### src/rtl/chunked_adder_seq_if.sv
// Request/response bundle for chunked_adder_seq.
//   master: drives in_valid, A, B, sub, out_ready; observes the rest.
//   slave : the sequencer side; drives in_ready, out_valid, result, flags, busy.
interface chunked_adder_seq_if #(
  parameter int unsigned WIDTH = 64
);
  logic             in_valid;
  logic             in_ready;
  logic [WIDTH-1:0] A;
  logic [WIDTH-1:0] B;
  logic             sub;
  logic             out_valid;
  logic             out_ready;
  logic [WIDTH-1:0] result;
  logic             negative;
  logic             zero;
  logic             overflow;
  logic             carry;
  logic             busy;

  modport master (
    output in_valid, A, B, sub, out_ready,
    input  in_ready, out_valid, result, negative, zero, overflow, carry, busy
  );

  modport slave (
    input  in_valid, A, B, sub, out_ready,
    output in_ready, out_valid, result, negative, zero, overflow, carry, busy
  );
endinterface

### src/rtl/chunked_adder_seq.sv
// WIDTH-bit add/subtract computed over NCHUNK cycles on one CHUNK-bit ripple adder.
//   clk   : clock, all state on posedge
//   reset : synchronous, active-high
//   bus   : chunked_adder_seq_if.slave (in_valid/in_ready/A/B/sub request,
//           out_valid/out_ready/result/negative/zero/overflow/carry response, busy)

// CHUNK-bit ripple-carry adder used as the shared slice.
module fullAdder_VAR #(
  parameter int unsigned WIDTH = 16
) (
  input  logic [WIDTH-1:0] a,
  input  logic [WIDTH-1:0] b,
  input  logic             cin,
  output logic [WIDTH-1:0] sum,
  output logic             cout
);
  logic [WIDTH:0] c;

  always_comb begin
    c    = '0;
    sum  = '0;
    c[0] = cin;
    for (int i = 0; i < int'(WIDTH); i++) begin
      sum[i]  = a[i] ^ b[i] ^ c[i];
      c[i+1]  = (a[i] & b[i]) | (a[i] & c[i]) | (b[i] & c[i]);
    end
    cout = c[WIDTH];
  end
endmodule

module chunked_adder_seq #(
  parameter int unsigned WIDTH = 64,
  parameter int unsigned CHUNK = 16
) (
  input logic           clk,
  input logic           reset,
  chunked_adder_seq_if.slave bus
);
  localparam int unsigned NCHUNK = WIDTH / CHUNK;
  localparam int unsigned KW     = (NCHUNK > 1) ? $clog2(NCHUNK) : 1;

  generate
    if ((WIDTH % CHUNK) != 0 || CHUNK < 2) begin : g_bad_params
      $error("chunked_adder_seq: WIDTH must be a multiple of CHUNK and CHUNK >= 2");
    end
  endgenerate

  typedef enum logic [1:0] {IDLE, RUN, DONE} state_t;

  state_t           state_q, state_d;
  logic [WIDTH-1:0] a_l, b_l;
  logic [KW-1:0]    k_q;
  logic             carry_r;
  logic [WIDTH-1:0] result_q;
  logic             carry_q, overflow_q;
  logic             out_valid_q, busy_q, in_ready_q;

  logic [31:0]      idx;
  logic [CHUNK-1:0] a_slice, b_slice, sum;
  logic             cout, cin_msb, last_slice;

  // Current slice selection and the shared adder.
  assign idx        = 32'(k_q) * 32'(CHUNK);
  assign a_slice    = a_l[idx +: CHUNK];
  assign b_slice    = b_l[idx +: CHUNK];
  assign last_slice = (k_q == KW'(NCHUNK - 1));

  fullAdder_VAR #(.WIDTH(CHUNK)) u_adder (
    .a    (a_slice),
    .b    (b_slice),
    .cin  (carry_r),
    .sum  (sum),
    .cout (cout)
  );

  // Carry into the slice MSB, recovered from the sum bit, for signed overflow.
  assign cin_msb = sum[CHUNK-1] ^ a_slice[CHUNK-1] ^ b_slice[CHUNK-1];

  // State register.
  always_ff @(posedge clk) begin
    if (reset) state_q <= IDLE;
    else       state_q <= state_d;
  end

  // Next-state logic.
  always_comb begin
    state_d = state_q;
    case (state_q)
      IDLE:    if (bus.in_valid)  state_d = RUN;
      RUN:     if (last_slice)    state_d = DONE;
      DONE:    if (bus.out_ready) state_d = IDLE;
      default: state_d = IDLE;
    endcase
  end

  // Handshake/status outputs registered from the next state.
  always_ff @(posedge clk) begin
    if (reset) begin
      in_ready_q  <= 1'b1;
      out_valid_q <= 1'b0;
      busy_q      <= 1'b0;
    end else begin
      in_ready_q  <= (state_d == IDLE);
      out_valid_q <= (state_d == DONE);
      busy_q      <= (state_d != IDLE);
    end
  end

  // Operand latch and slice-by-slice datapath.
  always_ff @(posedge clk) begin
    if (reset) begin
      a_l        <= '0;
      b_l        <= '0;
      k_q        <= '0;
      carry_r    <= 1'b0;
      result_q   <= '0;
      carry_q    <= 1'b0;
      overflow_q <= 1'b0;
    end else begin
      case (state_q)
        IDLE: begin
          if (bus.in_valid) begin
            a_l     <= bus.A;
            b_l     <= bus.sub ? ~bus.B : bus.B;
            carry_r <= bus.sub;
            k_q     <= '0;
          end
        end
        RUN: begin
          result_q[idx +: CHUNK] <= sum;
          carry_r                <= cout;
          k_q                    <= last_slice ? '0 : k_q + KW'(1);
          if (last_slice) begin
            carry_q    <= cout;
            overflow_q <= cout ^ cin_msb;
          end
        end
        default: ;
      endcase
    end
  end

  assign bus.in_ready  = in_ready_q;
  assign bus.out_valid = out_valid_q;
  assign bus.busy      = busy_q;
  assign bus.result    = result_q;
  assign bus.carry     = carry_q;
  assign bus.overflow  = overflow_q;
  assign bus.negative  = result_q[WIDTH-1];
  assign bus.zero      = (result_q == '0);
endmodule

### src/flat_wrapper.sv
// flat-port wrapper written by rule: the top's interface ports become plain ports
module chunked_adder_seq_flat 
#(
  parameter int unsigned WIDTH = 64,
  parameter int unsigned CHUNK = 16
)
  (clk, reset, bus_in_valid, bus_A, bus_B, bus_sub, bus_out_ready, bus_in_ready, bus_out_valid, bus_result, bus_negative, bus_zero, bus_overflow, bus_carry, bus_busy);
  chunked_adder_seq_if #(.WIDTH(WIDTH)) bus_i ();
  input logic clk;
  input logic reset;
  input wire logic [$bits(bus_i.in_valid)-1:0] bus_in_valid;
  input wire logic [$bits(bus_i.A)-1:0] bus_A;
  input wire logic [$bits(bus_i.B)-1:0] bus_B;
  input wire logic [$bits(bus_i.sub)-1:0] bus_sub;
  input wire logic [$bits(bus_i.out_ready)-1:0] bus_out_ready;
  output wire logic [$bits(bus_i.in_ready)-1:0] bus_in_ready;
  output wire logic [$bits(bus_i.out_valid)-1:0] bus_out_valid;
  output wire logic [$bits(bus_i.result)-1:0] bus_result;
  output wire logic [$bits(bus_i.negative)-1:0] bus_negative;
  output wire logic [$bits(bus_i.zero)-1:0] bus_zero;
  output wire logic [$bits(bus_i.overflow)-1:0] bus_overflow;
  output wire logic [$bits(bus_i.carry)-1:0] bus_carry;
  output wire logic [$bits(bus_i.busy)-1:0] bus_busy;
  assign bus_i.in_valid = bus_in_valid;
  assign bus_i.A = bus_A;
  assign bus_i.B = bus_B;
  assign bus_i.sub = bus_sub;
  assign bus_i.out_ready = bus_out_ready;
  assign bus_in_ready = bus_i.in_ready;
  assign bus_out_valid = bus_i.out_valid;
  assign bus_result = bus_i.result;
  assign bus_negative = bus_i.negative;
  assign bus_zero = bus_i.zero;
  assign bus_overflow = bus_i.overflow;
  assign bus_carry = bus_i.carry;
  assign bus_busy = bus_i.busy;
  chunked_adder_seq #(.WIDTH(WIDTH), .CHUNK(CHUNK)) u_core (.clk(clk), .reset(reset), .bus(bus_i));
endmodule
### config.mk
export PLATFORM = asap7
export DESIGN_NAME = chunked_adder_seq_flat
export DESIGN_NICKNAME = d
export VERILOG_FILES = /design/src/rtl/chunked_adder_seq_if.sv /design/src/rtl/chunked_adder_seq.sv /design/src/flat_wrapper.sv
export SDC_FILE = /design/constraint.sdc
export NUM_CORES = 1
export LEC_CHECK = 0
export ABC_AREA = 1
export BUFFER_PORTS_ARGS = -buffer_cell BUFx2_ASAP7_75t_R
export CAP_MARGIN = 20
export CORE_UTILIZATION = 52
export CORNER = WC
export DETAILED_ROUTE_END_ITERATION = 10
export PLACE_DENSITY_LB_ADDON = 0.3
export RECOVER_POWER = 50
export SYNTH_ARGS = -nofsm -noshare
export SYNTH_HDL_FRONTEND = slang
export SYNTH_SLANG_ARGS = --single-unit
### constraint.sdc
# times in ps, capacitances in fF
create_clock -name clk -period 1510 [get_ports clk]
set_clock_uncertainty 15 [all_clocks]
set_input_delay 75.5 -clock clk [delete_from_list [all_inputs] [get_ports clk]]
set_output_delay 75.5 -clock clk [all_outputs]
set_load 5 [all_outputs]
* Word-level counts from Yosys, hierarchy flattened
Index checks and enable logic that the tools add are counted. Widths: inputs -> output; s select.
Storage, ports and cells: bits in registers 202, input bits 133, word-level logic and storage cells 157
Operators by class: $add $sub $neg 2, equal/unequal tests 5, shift operators 4, muxes and demuxes 11, bitwise gates (word level) 116, reductions and logical operators 8
Operator list (count):
- $shiftx 64x7->16 | 2
- $bwmux 64 | 1
- $logic_not 64->1 | 1
- $mux 64 | 1
- $not 64->64 | 1
- $shift 16x34->64 const A | 1
- $shiftx 16x34->64 | 1
- $and 1x1->1 | 48
- $xor 1x1->1 | 35
- $neg 6->34 | 1
- $or 1x1->1 | 32
- $mux 2 | 5
- $eq 2x2->1 const B | 3
- $pmux 2 s3 | 1
- $reduce_and 2->1 | 3
- $logic_not 2->1 | 2
- $pmux 2 s2 | 1
- $reduce_bool 2->1 | 2
- $add 2x1->2 const B | 1
- $eq 2x1->1 const B | 1
- $ne 2x2->1 const B | 1
- $pmux 1 s2 | 1
- $mux 1 | 1

* Longest topological paths before layout
Gate-level depths: netlist of the first run.
word-level depth 50, gate-level depth with buffers 41, mapped depth without buffers 38

* Cells and area by module
Synthesis of the first run repeated with hierarchy kept, for this count alone.
Unflattened totals: cell total of the unflattened synthesis 1233, area total of the unflattened synthesis 155.175 um^2
By module, submodules not included:
- chunked_adder_seq | instances 1, cells each 1185, area an instance 149.576 um^2, sequential area each 58.612 um^2
- fullAdder_VAR | instances 1, cells each 48, area an instance 5.599 um^2, sequential area each 0.000 um^2

* Worst setup path before layout of the first run
Ideal clock, no wire load.
path type register -> register, from register u_core.k_q[0], to register u_core.result_q[15] (netlist: u_core.bus.result[15]), library setup time 29.9 ps, arrival 1486.1 ps, data required time 1465.1 ps, setup slack -21.0 ps, cell stages (with the launch flop) 39, path buffers 2, cell sequence DFFHQNx1 BUFx12f NAND2x2 BUFx3 NOR2x1 OR4x1 FAx1 INVx1 FAx1 INVx1 FAx1 INVx1 FAx1 INVx1 FAx1 INVx1 FAx1 INVx1 (+3 left out) INVx1 FAx1 INVx1 FAx1 INVx1 FAx1 INVx1 FAx1 INVx1 FAx1 INVx1 FAx1 FAx1 INVx1 FAx1 INVx1 OR3x1 AOI21x1
On the way: longest elaborated chain between the ends 49
Ends and longest elaborated chain:
- from (decl) | line chunked_adder_seq.sv:52 | logic [KW-1:0] k_q;
- from (signal assigned) | line chunked_adder_seq.sv:132 | k_q <= last_slice ? '0 : k_q + KW'(1);
- $shiftx 64x7->16, on equally long branches | line chunked_adder_seq.sv:64, chunked_adder_seq.sv:65
- $and 1x1->1 | line chunked_adder_seq.sv:25 | c[i+1] = (a[i] & b[i]) | (a[i] & c[i]) | (b[i] & c[i]);
- $or 1x1->1 (2 in a row) | line chunked_adder_seq.sv:25
- $and 1x1->1 | line chunked_adder_seq.sv:25
- $or 1x1->1 (2 in a row) | line chunked_adder_seq.sv:25
- $and 1x1->1 | line chunked_adder_seq.sv:25
- $or 1x1->1 (2 in a row) | line chunked_adder_seq.sv:25
- $and 1x1->1 | line chunked_adder_seq.sv:25
- (+27 left out)
- $or 1x1->1 (2 in a row) | line chunked_adder_seq.sv:25
- $and 1x1->1 | line chunked_adder_seq.sv:25
- $or 1x1->1 (2 in a row) | line chunked_adder_seq.sv:25
- $and 1x1->1 | line chunked_adder_seq.sv:25
- $or 1x1->1 (2 in a row) | line chunked_adder_seq.sv:25
- $xor 1x1->1 | line chunked_adder_seq.sv:24 | sum[i] = a[i] ^ b[i] ^ c[i];
- $shiftx 16x34->64 | line chunked_adder_seq.sv:130 | result_q[idx +: CHUNK] <= sum;
- $bwmux 64 (*) | line chunked_adder_seq.sv:130
- to (signal, indexed assignment) | line chunked_adder_seq.sv:130
- to (decl) | line chunked_adder_seq.sv:54 | logic [WIDTH-1:0] result_q;
Mark *: on every way between the ends. The rest lies on a longest branch, timed or not. A chain may end at the register's enable or synchronous reset.

* Worst setup path in the final report of the first run
from register u_core.k_q[1], to register u_core.result_q[15] (netlist: u_core.bus.result[15])
Same word-level chain as after synthesis.

==> results.sh, run 1 <==
export IMPL_status="finished, violations left"
export IMPL_violations="capacitance limit, slew limit"
export IMPL_synth_area_leader_cell="DFFHQNx1"
export IMPL_max_freq_ghz=0.6920
export IMPL_design_area_um2=185.0
export IMPL_fin_hold_ws_ps=3.959
export IMPL_critPathRequiredTime_ps=1601
export IMPL_syn_inst=1136
export IMPL_die_height_um=19.10
export IMPL_overflow=0
export IMPL_rsz0062_at_grt="yes"
export IMPL_worst_setup_path_type="flip-flop to flip-flop"
export IMPL_p_leak_nw=2282
export IMPL_rr_worst_depth=35
export IMPL_avgSynthCellArea_um2=0.1338
export IMPL_grt_pass1_wl_um=5395
export IMPL_vias=11300
export IMPL_synth_most_common_cell="DFFHQNx1"
export IMPL_die_w_um=19.10
export IMPL_crit_slowest_cell="DFFHQNx2"
export IMPL_drt_iter0_markers=316
export IMPL_worst_slew_pin_slew_ps=778.8
export IMPL_finalNonFillerCells=1646
export IMPL_synth_top_area_share_pct=38.57
export IMPL_clk_pin_slew_ps=25
export IMPL_cts_root_buffer_cell="BUFx4"
export IMPL_antenna_left=0
export IMPL_clock_path_buffers=3
export IMPL_utilization_pct=63.73
export IMPL_synth_seq_cells=201
export IMPL_avgRoutedWirePerCell_um=2.101
export IMPL_critical_path_most_common_cell="FAx1"
export IMPL_dpl_instance_area_um2=163.9
export IMPL_first_global_vias=10800
export IMPL_start_util_pct=52.36
export IMPL_endpoint_kind="flip-flop"
export IMPL_setup_viol=0
export IMPL_clk_latency_ps=138
export IMPL_setup_ws_ps=64.98
export IMPL_synth_yosys_seq_area_share_pct=38.57
export IMPL_maxSlewViolCount=109
export IMPL_placedCellCount=1394
export IMPL_tns_ps=0
export IMPL_dieArea_um2=364.6
export IMPL_layout_drive_gt1_share_pct=42.24
export IMPL_synth_area_um2=152.0
export IMPL_pin_count=204
export IMPL_syn_to_final_growth_pct=21.72
export IMPL_n_antenna_cell=0
export IMPL_start_kind="flip-flop"
export IMPL_period_share_pct=95.70
export IMPL_firstDrtPassIters=4
export IMPL_grt_max_degree=102
export IMPL_io_buffer_count=203
export IMPL_yosysWarnings=1
export IMPL_final_hold_violation_count=0
export IMPL_fin_crit_ps=1445
export IMPL_num_rows=63
export IMPL_hpwl_um=2458
export IMPL_synth_common_cells="DFFHQNx1 (201), AOI21x1 (194), AO21x1 (114), NOR2x1 (104), INVx1 (90)"
export IMPL_viasPerCell=6.865
export IMPL_cts_tree="done"
export IMPL_synth_flop_cell="DFFHQNx1"
export IMPL_max_vdd_ir_drop_v=0.0006310
export IMPL_synth_cell_types=27
export IMPL_track_usage_pct=11.40
export IMPL_finalNetCount=1652
export IMPL_cts_sinks=201
export IMPL_cp_arrival_ps=1536
export IMPL_synth_nets=1285
export IMPL_cap_violations=1
export IMPL_pre_cts_ws_ps=-42.55
export IMPL_hold_depth=2
export IMPL_ctsHtreeMaxLevel=1
export IMPL_hold_class="input port to flip-flop"
export IMPL_wl_um=3459
export IMPL_globalplace_congestion=0.5591
export IMPL_core_um2=290.3
export IMPL_slowest_delay_ps=125
export IMPL_slew_headroom_pct=-143.4
export IMPL_power_mw=0.3154
export IMPL_cellPowerDensity_nw_per_um2=1705
export IMPL_drc=0
export IMPL_yosys_top_cells_area="DFFHQNx1 (39%), AOI21x1 (15%), XNOR2x2 (6.8%), AO21x1 (6.6%), NOR2x1 (6.0%)"
export IMPL_critical_path_max_fanout=30
export IMPL_postSynth_asyncResetShare_pct=0
export IMPL_cts_buffers=24
path summary, 6_finish.rpt:
path	startpoint	end	slack, ps
worst max-delay path	u_core.k_q[1]	u_core.bus.result[15]	65
worst min-delay path	reset	u_core.bus.result[12]	4
worst max register to register	u_core.k_q[1]	u_core.bus.result[15]	65
worst min register to register	u_core.b_l[9]	u_core.b_l[9]	63
routing by layer:
| metal | vias up | routed length, um | track usage [%] |
|---|---|---|---|
| M2 | 6052 | 1277 | 25.66 |
| M6 | 0 | 0 | 0 |
| M5 | 0 | 120 | 2.631 |
| M3 | 633 | 1744 | 24.25 |
| M4 | 151 | 316 | 2.677 |
| M7 | - | 0 | 0 |
| M1 | 4464 | - | - |
layout make-up:
cell class | instances | area (um^2)
Clock buffer | 42 | 5.745
Clock inverter | 1 | 0.1021
Fill cell | 1473 | 105.3
Inverter | 97 | 4.447
Multi-Input combinational cell | 745 | 80.37
Sequential cell | 201 | 58.63
Tap cell | 126 | 3.674
Timing Repair Buffer | 434 | 32.02
cell usage in the layout, fill, tap and decap left out, drive strengths merged:
cell type    n
AOI21      194
OR3         60
DFFHQN     201
OA22        19
NAND2       73
XOR2         1
OAI22        5
FA          16
NOR2       104
OR4         19
XNOR2       64
INV         98
AND2         3
OA21        64
BUF        476
AND3         8
OAI21        1
AO21       114
what timing repair did:
action,4_1_cts,5_1_grt
setup buffers,13,2
pin swaps,9,20
gates resized for setup,3,1
endpoints found under the hold margin,130,1
setup endpoints to repair,4,10
hold buffers,193,1
registers in the layout, summed over array words and instances (netlist names):
signal                flops
u_core.carry_r            1
u_core.a_l               64
u_core.bus.result        64
u_core.state_q            1
u_core.bus.overflow       1
u_core.bus.carry          1
u_core.bus.in_ready       1
u_core.k_q                2
u_core.b_l               64
u_core.bus.busy           1
u_core.bus.out_valid      1
critical path: cells and delay by family (launching register included):
family | cells | cell delay (ps)
buffers and inverters | 16 | 532
AOI/OAI and AO/OA | 2 | 80
and+or+nand+nor | 3 | 109
adders and majority gates | 14 | 543
DFF | 1 | 125
power by group:
part           switching (mW)  internal, mW  total (mW)
sequential            0.00724         0.135       0.143
clock                  0.0428        0.0538      0.0968
combinational          0.0392        0.0347      0.0756
total                  0.0893         0.224       0.315
kinds of logic after synthesis:
logic type                 synth area share (%)
AOI/OAI and AO/OA                         28.13
xor gates and xnor gates                  6.860
adders and majority gates                 2.149
buffers and inverters                     8.548
DFF                                       38.57
and+or+nand+nor                           15.74
Note: power is estimated with default switching activity, not from simulation.
==> run 2, diff against run 1 <==
--- a/config.mk
+++ b/config.mk
@@ -11,7 +11,7 @@
 export CORE_UTILIZATION = 52
 export CORNER = WC
 export DETAILED_ROUTE_END_ITERATION = 10
-export PLACE_DENSITY_LB_ADDON = 0.3
+export PLACE_DENSITY = 0.8
 export RECOVER_POWER = 50
 export SYNTH_ARGS = -nofsm -noshare
 export SYNTH_HDL_FRONTEND = slang
==> run 2 against run 1 <==
  * The run still ends with capacitance limit, slew limit unresolved
  * Critical path type unchanged
  * Cell count fell by 0.61%
  * Clock power fell by 8.5%
  * Maximum frequency rose by 0.75%
  * Largest power group unchanged
  * Combinational power fell by 0.7%
  * Critical endpoint is now u_core.bus.result[47]
==> results.sh, run 2 (same netlist as run 1, synthesis figures left out) <==
export IMPL_n_antenna_cell=0
export IMPL_drt_iter0_markers=337
export IMPL_max_vdd_ir_drop_v=0.0006551
export IMPL_clock_path_buffers=3
export IMPL_crit_start="u_core.k_q[1]"
export IMPL_utilization_pct=63.39
export IMPL_grt_use_m2_pct=25.24
export IMPL_syn_to_final_growth_pct=21.07
export IMPL_rsz0062_at_grt="no"
export IMPL_pin_count=204
export IMPL_power_mw=0.3068
export IMPL_layout_commonest_cell="BUFx2"
export IMPL_period_share_pct=94.99
export IMPL_layout_drive_gt1_share_pct=41.72
export IMPL_grt_pass1_wl_um=5424
export IMPL_worst_slew_pin_slew_ps=708.6
export IMPL_grt_max_degree=106
export IMPL_globalplace_congestion=0.5677
export IMPL_layout_common_cells="BUFx2 (429), DFFHQNx1 (200), AOI21x1 (194), AO21x1 (114), NOR2x1 (104)"
export IMPL_setup_viol=0
export IMPL_finalNetCount=1648
export IMPL_final_hold_violation_count=0
export IMPL_p_leak_nw=2263
export IMPL_wl_um=3467
export IMPL_overflow=0
export IMPL_cellPowerDensity_nw_per_um2=1668
export IMPL_critPathRequiredTime_ps=1610
export IMPL_start_kind="flip-flop"
export IMPL_hpwl_um=2462
export IMPL_gr_max_usage_layer="M2"
export IMPL_grt_use_m3_pct=24.25
export IMPL_core_um2=290.3
export IMPL_cp_arrival_ps=1534
export IMPL_track_usage_pct=11.47
export IMPL_fin_crit_ps=1434
export IMPL_first_global_vias=10950
export IMPL_io_buffer_count=203
export IMPL_cap_violations=1
export IMPL_antenna_left=0
export IMPL_r2r_start="u_core.k_q[1]"
export IMPL_avgRoutedWirePerCell_um=2.119
export IMPL_firstDrtPassIters=6
export IMPL_max_freq_ghz=0.6972
export IMPL_endpoint_kind="flip-flop"
export IMPL_status="finished, violations left"
export IMPL_viasPerCell=6.913
export IMPL_cts_root_buffer_cell="BUFx4"
export IMPL_maxSlewViolCount=161
export IMPL_start_util_pct=52.36
export IMPL_vias=11310
export IMPL_crit_slowest_cell="DFFHQNx2"
export IMPL_rr_worst_depth=37
export IMPL_hold_depth=4
export IMPL_worst_setup_path_type="flip-flop to flip-flop"
export IMPL_slew_headroom_pct=-121.4
export IMPL_critical_path_most_common_cell="FAx1"
export IMPL_cts_buffers=23
export IMPL_violations="capacitance limit, slew limit"
export IMPL_critical_path_max_fanout=5
export IMPL_hold_class="input port to flip-flop"
export IMPL_cts_sinks=201
export IMPL_slowest_delay_ps=124
export IMPL_dieArea_um2=364.6
export IMPL_hold_start="bus_in_valid"
export IMPL_clk_latency_ps=136
export IMPL_grt_use_m4_pct=2.612
export IMPL_clk_pin_slew_ps=23
export IMPL_num_rows=63
export IMPL_cts_tree="done"
export IMPL_die_height_um=19.10
export IMPL_ctsHtreeMaxLevel=1
export IMPL_drc=0
export IMPL_die_w_um=19.10
-- run 2: repair_timing --
action,CTS,global route
gates cloned,0,0
endpoints found under the setup margin,4,7
endpoints found under the hold margin,127,2
pin swaps,11,18
setup buffers,10,3
resized for setup,4,2
hold buffers,191,2
-- run 2: power breakdown --
part           internal, mW  switching, mW
clock                0.0476         0.0409
sequential            0.135        0.00728
combinational        0.0345         0.0390
total                 0.217         0.0872
-- run 2: final timing paths --
check	to	slack [ps]
hold reg to reg	u_core.b_l[47]	64
hold / removal	u_core.carry_r	11
setup / recovery	u_core.bus.result[47]	76
setup reg to reg	u_core.bus.result[47]	76
-- run 2: worst max-delay path: cells and delay by family (launching register included) --
family                   cells  cell delay [ps]
flip-flops                   1              124
adder cells (fa/ha/maj)     16              611
AND/OR/NAND/NOR              5              202
buffers and inverters       16              459
-- run 2: metal layers --
metal / wire length (um) / part of all wire [%]
M4: 341 / 9.8
M3: 1747 / 50
M2: 1218 / 35
M6: 0 / 0
M7: 0 / 0
M5: 160 / 4.6
-- run 2: through the flow --
step	setup TNS (ps)	instance area (um^2)	setup WS [ps]	hold WS, ps	cells
after global routing	0	184.0	0.8039	3.326	1636
after CTS	0	183.7	2.424	0.2973	1631
final	0	184.0	75.68	11.48	1636
after detailed placement	-102.9	163.8	-43.70	63.26	1394
after global placement	-13.35	163.8	-13.35	62.27	1394
after floorplan	0	152.0	1.119	59.80	1136
-- run 2: cell type report --
type	count	area, um^2
Tap cell	126	3.674
Sequential cell	201	58.63
Inverter	97	4.418
Multi-Input combinational cell	745	80.37
Timing Repair Buffer	431	31.84
Clock buffer	36	5.059
Fill cell	1378	106.3
==> run 3, diff against run 2 <==
--- a/config.mk
+++ b/config.mk
@@ -5,10 +5,11 @@
 export SDC_FILE = /design/constraint.sdc
 export NUM_CORES = 1
 export LEC_CHECK = 0
-export ABC_AREA = 1
+export ABC_AREA = 0
 export BUFFER_PORTS_ARGS = -buffer_cell BUFx2_ASAP7_75t_R
 export CAP_MARGIN = 20
-export CORE_UTILIZATION = 52
+export CORE_ASPECT_RATIO = 1.25
+export CORE_UTILIZATION = 53
 export CORNER = WC
 export DETAILED_ROUTE_END_ITERATION = 10
 export PLACE_DENSITY = 0.8
==> run 3 against run 2 <==
  * The flow finishes with violations (slew limit)
  * Via count decreased by 2.7%
  * Register-to-register slack lost 7 ps
  * Combinational power decreased by 1%
  * Maximum frequency is 0.51% lower
  * Non-clock buffer count decreased by 36
  * Wire length is 0.43% higher
  * First-iteration DRC count up 8.6%
  * Sequential share of layout area up 1.0 points
  * Hold slack got worse by 4.9 ps
  * Design area fell by 3.1%
  * Critical path depth decreased by 2
==> results.sh, run 3 <==
export IMPL_pre_cts_ws_ps=4.696
export IMPL_cp_arrival_ps=1539
export IMPL_cap_violations=0
export IMPL_syn_inst=1300
export IMPL_critical_path_max_fanout=8
export IMPL_drc=0
export IMPL_clk_latency_ps=141
export IMPL_num_rows=73
export IMPL_synth_flop_cell="DFFHQNx1"
export IMPL_layout_drive_gt1_share_pct=53.82
export IMPL_grt_max_degree=109
export IMPL_layout_commonest_cell="BUFx2"
export IMPL_layout_common_cells="BUFx2 (395), OA211x2 (222), NAND2x1 (210), DFFHQNx1 (199), INVx1 (130)"
export IMPL_die_height_um=22.04
export IMPL_combPwrFrac_pct=23.0
export IMPL_crit_start="u_core.k_q[0]"
export IMPL_hpwl_um=2481
export IMPL_synth_area_um2=170.2
export IMPL_final_seq_area_um2=58.66
export IMPL_overflow=0
export IMPL_firstDrtPassIters=6
export IMPL_postSynth_asyncResetShare_pct=0
export IMPL_swShare_pct=26.88
export IMPL_synth_nets=1449
export IMPL_yosys_top_cells_area="DFFHQNx1 (34%), OA211x2 (15%), NAND2x1 (11%), BUFx6f (8.8%), BUFx2 (6.1%)"
export IMPL_worst_slew_pin_slew_ps=668.9
export IMPL_maxSlewViolCount=257
export IMPL_synth_area_leader_cell="DFFHQNx1"
export IMPL_holdPathEnd="u_core.b_l[10]"
export IMPL_nFillCells=1566
export IMPL_syn_to_final_growth_pct=4.762
export IMPL_p_int_mw=0.2339
export IMPL_r2r_start="u_core.k_q[0]"
export IMPL_endpoint_kind="flip-flop"
export IMPL_clkPwrFrac_pct=32.5
export IMPL_pin_count=204
export IMPL_track_usage_pct=10.13
export IMPL_cts_tree="done"
export IMPL_pwr_share_seq_pct=44.4
export IMPL_slowest_delay_ps=113
export IMPL_rrSetupSlack_ps=68
export IMPL_setup_ws_ps=68.29
export IMPL_cts_sinks=201
export IMPL_final_hold_violation_count=0
export IMPL_vias=11000
export IMPL_worstReg2RegEnd="u_core.bus.result[47]"
export IMPL_rr_worst_depth=35
export IMPL_finalNetCount=1582
export IMPL_hold_start="bus_B[10]"
export IMPL_synth_seq_cells=201
export IMPL_antenna_left=0
export IMPL_power_mw=0.3229
export IMPL_status="finished, violations left"
export IMPL_grt_pass1_wl_um=5229
export IMPL_synth_cell_types=27
export IMPL_cellPowerDensity_nw_per_um2=1810
export IMPL_clock_path_buffers=3
export IMPL_core_um2=315.0
export IMPL_synth_common_cells="OA211x2 (222), NAND2x1 (210), DFFHQNx1 (201), BUFx2 (143), INVx1 (131)"
export IMPL_setup_viol=0
export IMPL_ctsHtreeMaxLevel=1
export IMPL_wl_um=3482
export IMPL_io_buffer_count=203
export IMPL_first_global_vias=10030
export IMPL_violations="slew limit"
export IMPL_utilization_pct=56.61
export IMPL_start_util_pct=54.04
export IMPL_viasPerCell=6.889
export IMPL_drt_iter0_markers=366
export IMPL_die_w_um=18.03
export IMPL_max_vdd_ir_drop_v=0.0007967
export IMPL_n_antenna_cell=0
export IMPL_multi_input_area_um2=73.85
export IMPL_cts_root_buffer_cell="BUFx4"
export IMPL_worst_setup_path_type="flip-flop to flip-flop"
export IMPL_synth_yosys_seq_area_share_pct=34.43
export IMPL_clk_pin_slew_ps=24
export IMPL_avgSynthCellArea_um2=0.1310
export IMPL_p_leak_nw=2225
export IMPL_critPathRequiredTime_ps=1607
export IMPL_dieArea_um2=397.3
export IMPL_globalplace_congestion=0.5745
export IMPL_fin_crit_ps=1442
export IMPL_hold_class="input port to flip-flop"
export IMPL_synth_most_common_cell="OA211x2"
export IMPL_hold_depth=3
export IMPL_cts_buffers=25
export IMPL_critical_path_most_common_cell="FAx1"
export IMPL_power_switching_mw=0.08678
export IMPL_avgRoutedWirePerCell_um=2.180
export IMPL_synth_top_area_share_pct=34.43
export IMPL_period_share_pct=95.48
export IMPL_slew_headroom_pct=-109.0
export IMPL_max_freq_ghz=0.6936
export IMPL_start_kind="flip-flop"
export IMPL_crit_slowest_cell="DFFHQNx3"
export IMPL_yosysWarnings=1
## run 3: cell types whose count changed after synthesis, sizes merged, moves of 55 or more
cell	change
XNOR2	-64
AO21	-57
OA21	-60
XOR2	+64
AOI21	-193
OA211	+222
NAND2	+138
NOR2	-104
BUF	+196
OR3	-55
## run 3: stage by stage
| stage | cells | hold slack (ps) | TNS, ps | cell area (um^2) |
|---|---|---|---|---|
| final | 1597 | 6.622 | 0 | 178.3 |
| after global routing | 1597 | -0.05787 | -0.05607 | 178.3 |
| after CTS | 1550 | 0.05662 | 0 | 175.0 |
| after detailed placement | 1374 | 94.55 | 0 | 158.7 |
| after global placement | 1374 | 95.66 | 0 | 158.7 |
| after floorplan | 1300 | 51.82 | 0 | 170.3 |
## run 3: cell families (layout without fill, tap and decap cells)
group,count (synthesis),after routing,share of synthesized area (%)
flops,201,201,34.43
buf+inv,422,573,22.14
compound gates,315,315,20.61
simple gates,281,281,14.78
xor+xnor,65,65,6.124
fa+ha+maj,16,16,1.918
## run 3: power groups by stage
stage	Combinational [mW]	Clock [mW]	Sequential [mW]
floorplan	0.0723	0	0.146
global placement	0.0654	0	0.148
detailed placement	0.0659	0	0.147
CTS	0.0708	0.105	0.144
global route	0.0776	0.109	0.144
finish	0.0743	0.105	0.144
## run 3: how the worst max path moves through the flow
stage / to / slack (ps) / depth (start not counted)
2_1_floorplan: u_core.bus.result[15] / 11 / 38
3_3_place_gp: u_core.bus.result[63] / 43 / 33
3_5_place_dp: u_core.bus.result[47] / 5 / 33
4_1_cts: u_core.bus.result[47] / 10 / 34
5_1_grt: u_core.bus.result[47] / -0.06 / 36
6_report: u_core.bus.result[47] / 68 / 35
## run 3: repair_timing
item	CTS	global route
endpoints found under the setup margin	3	7
hold endpoints to repair	69	41
resized for setup	0	1
setup buffers	1	6
hold buffers	130	41
pin swaps	1	13
## run 3: per-layer routing
layer,vias up,wire [um],track usage [%]
M7,-,0,0
M1,4319,-,-
M4,115,339,2.931
M5,0,119,2.494
M6,0,0,0
M3,654,1728,20.84
M2,5914,1294,23.01
## run 3: final cells by class
cell class | count | area share, %
Clock buffer | 44 | 3.548
Timing Repair Buffer | 395 | 16.27
Multi-Input combinational cell | 677 | 41.41
Sequential cell | 201 | 32.89
Inverter | 133 | 3.303
Clock inverter | 1 | 0.1962
Tap cell | 146 | 2.387
## run 3: worst max-delay path: cells and delay by family (launching register included)
family | cells | cell delay [ps]
AOI/OAI and AO/OA | 3 | 131
DFF | 1 | 113
buffers and inverters | 16 | 491
adders and majority gates | 16 | 659
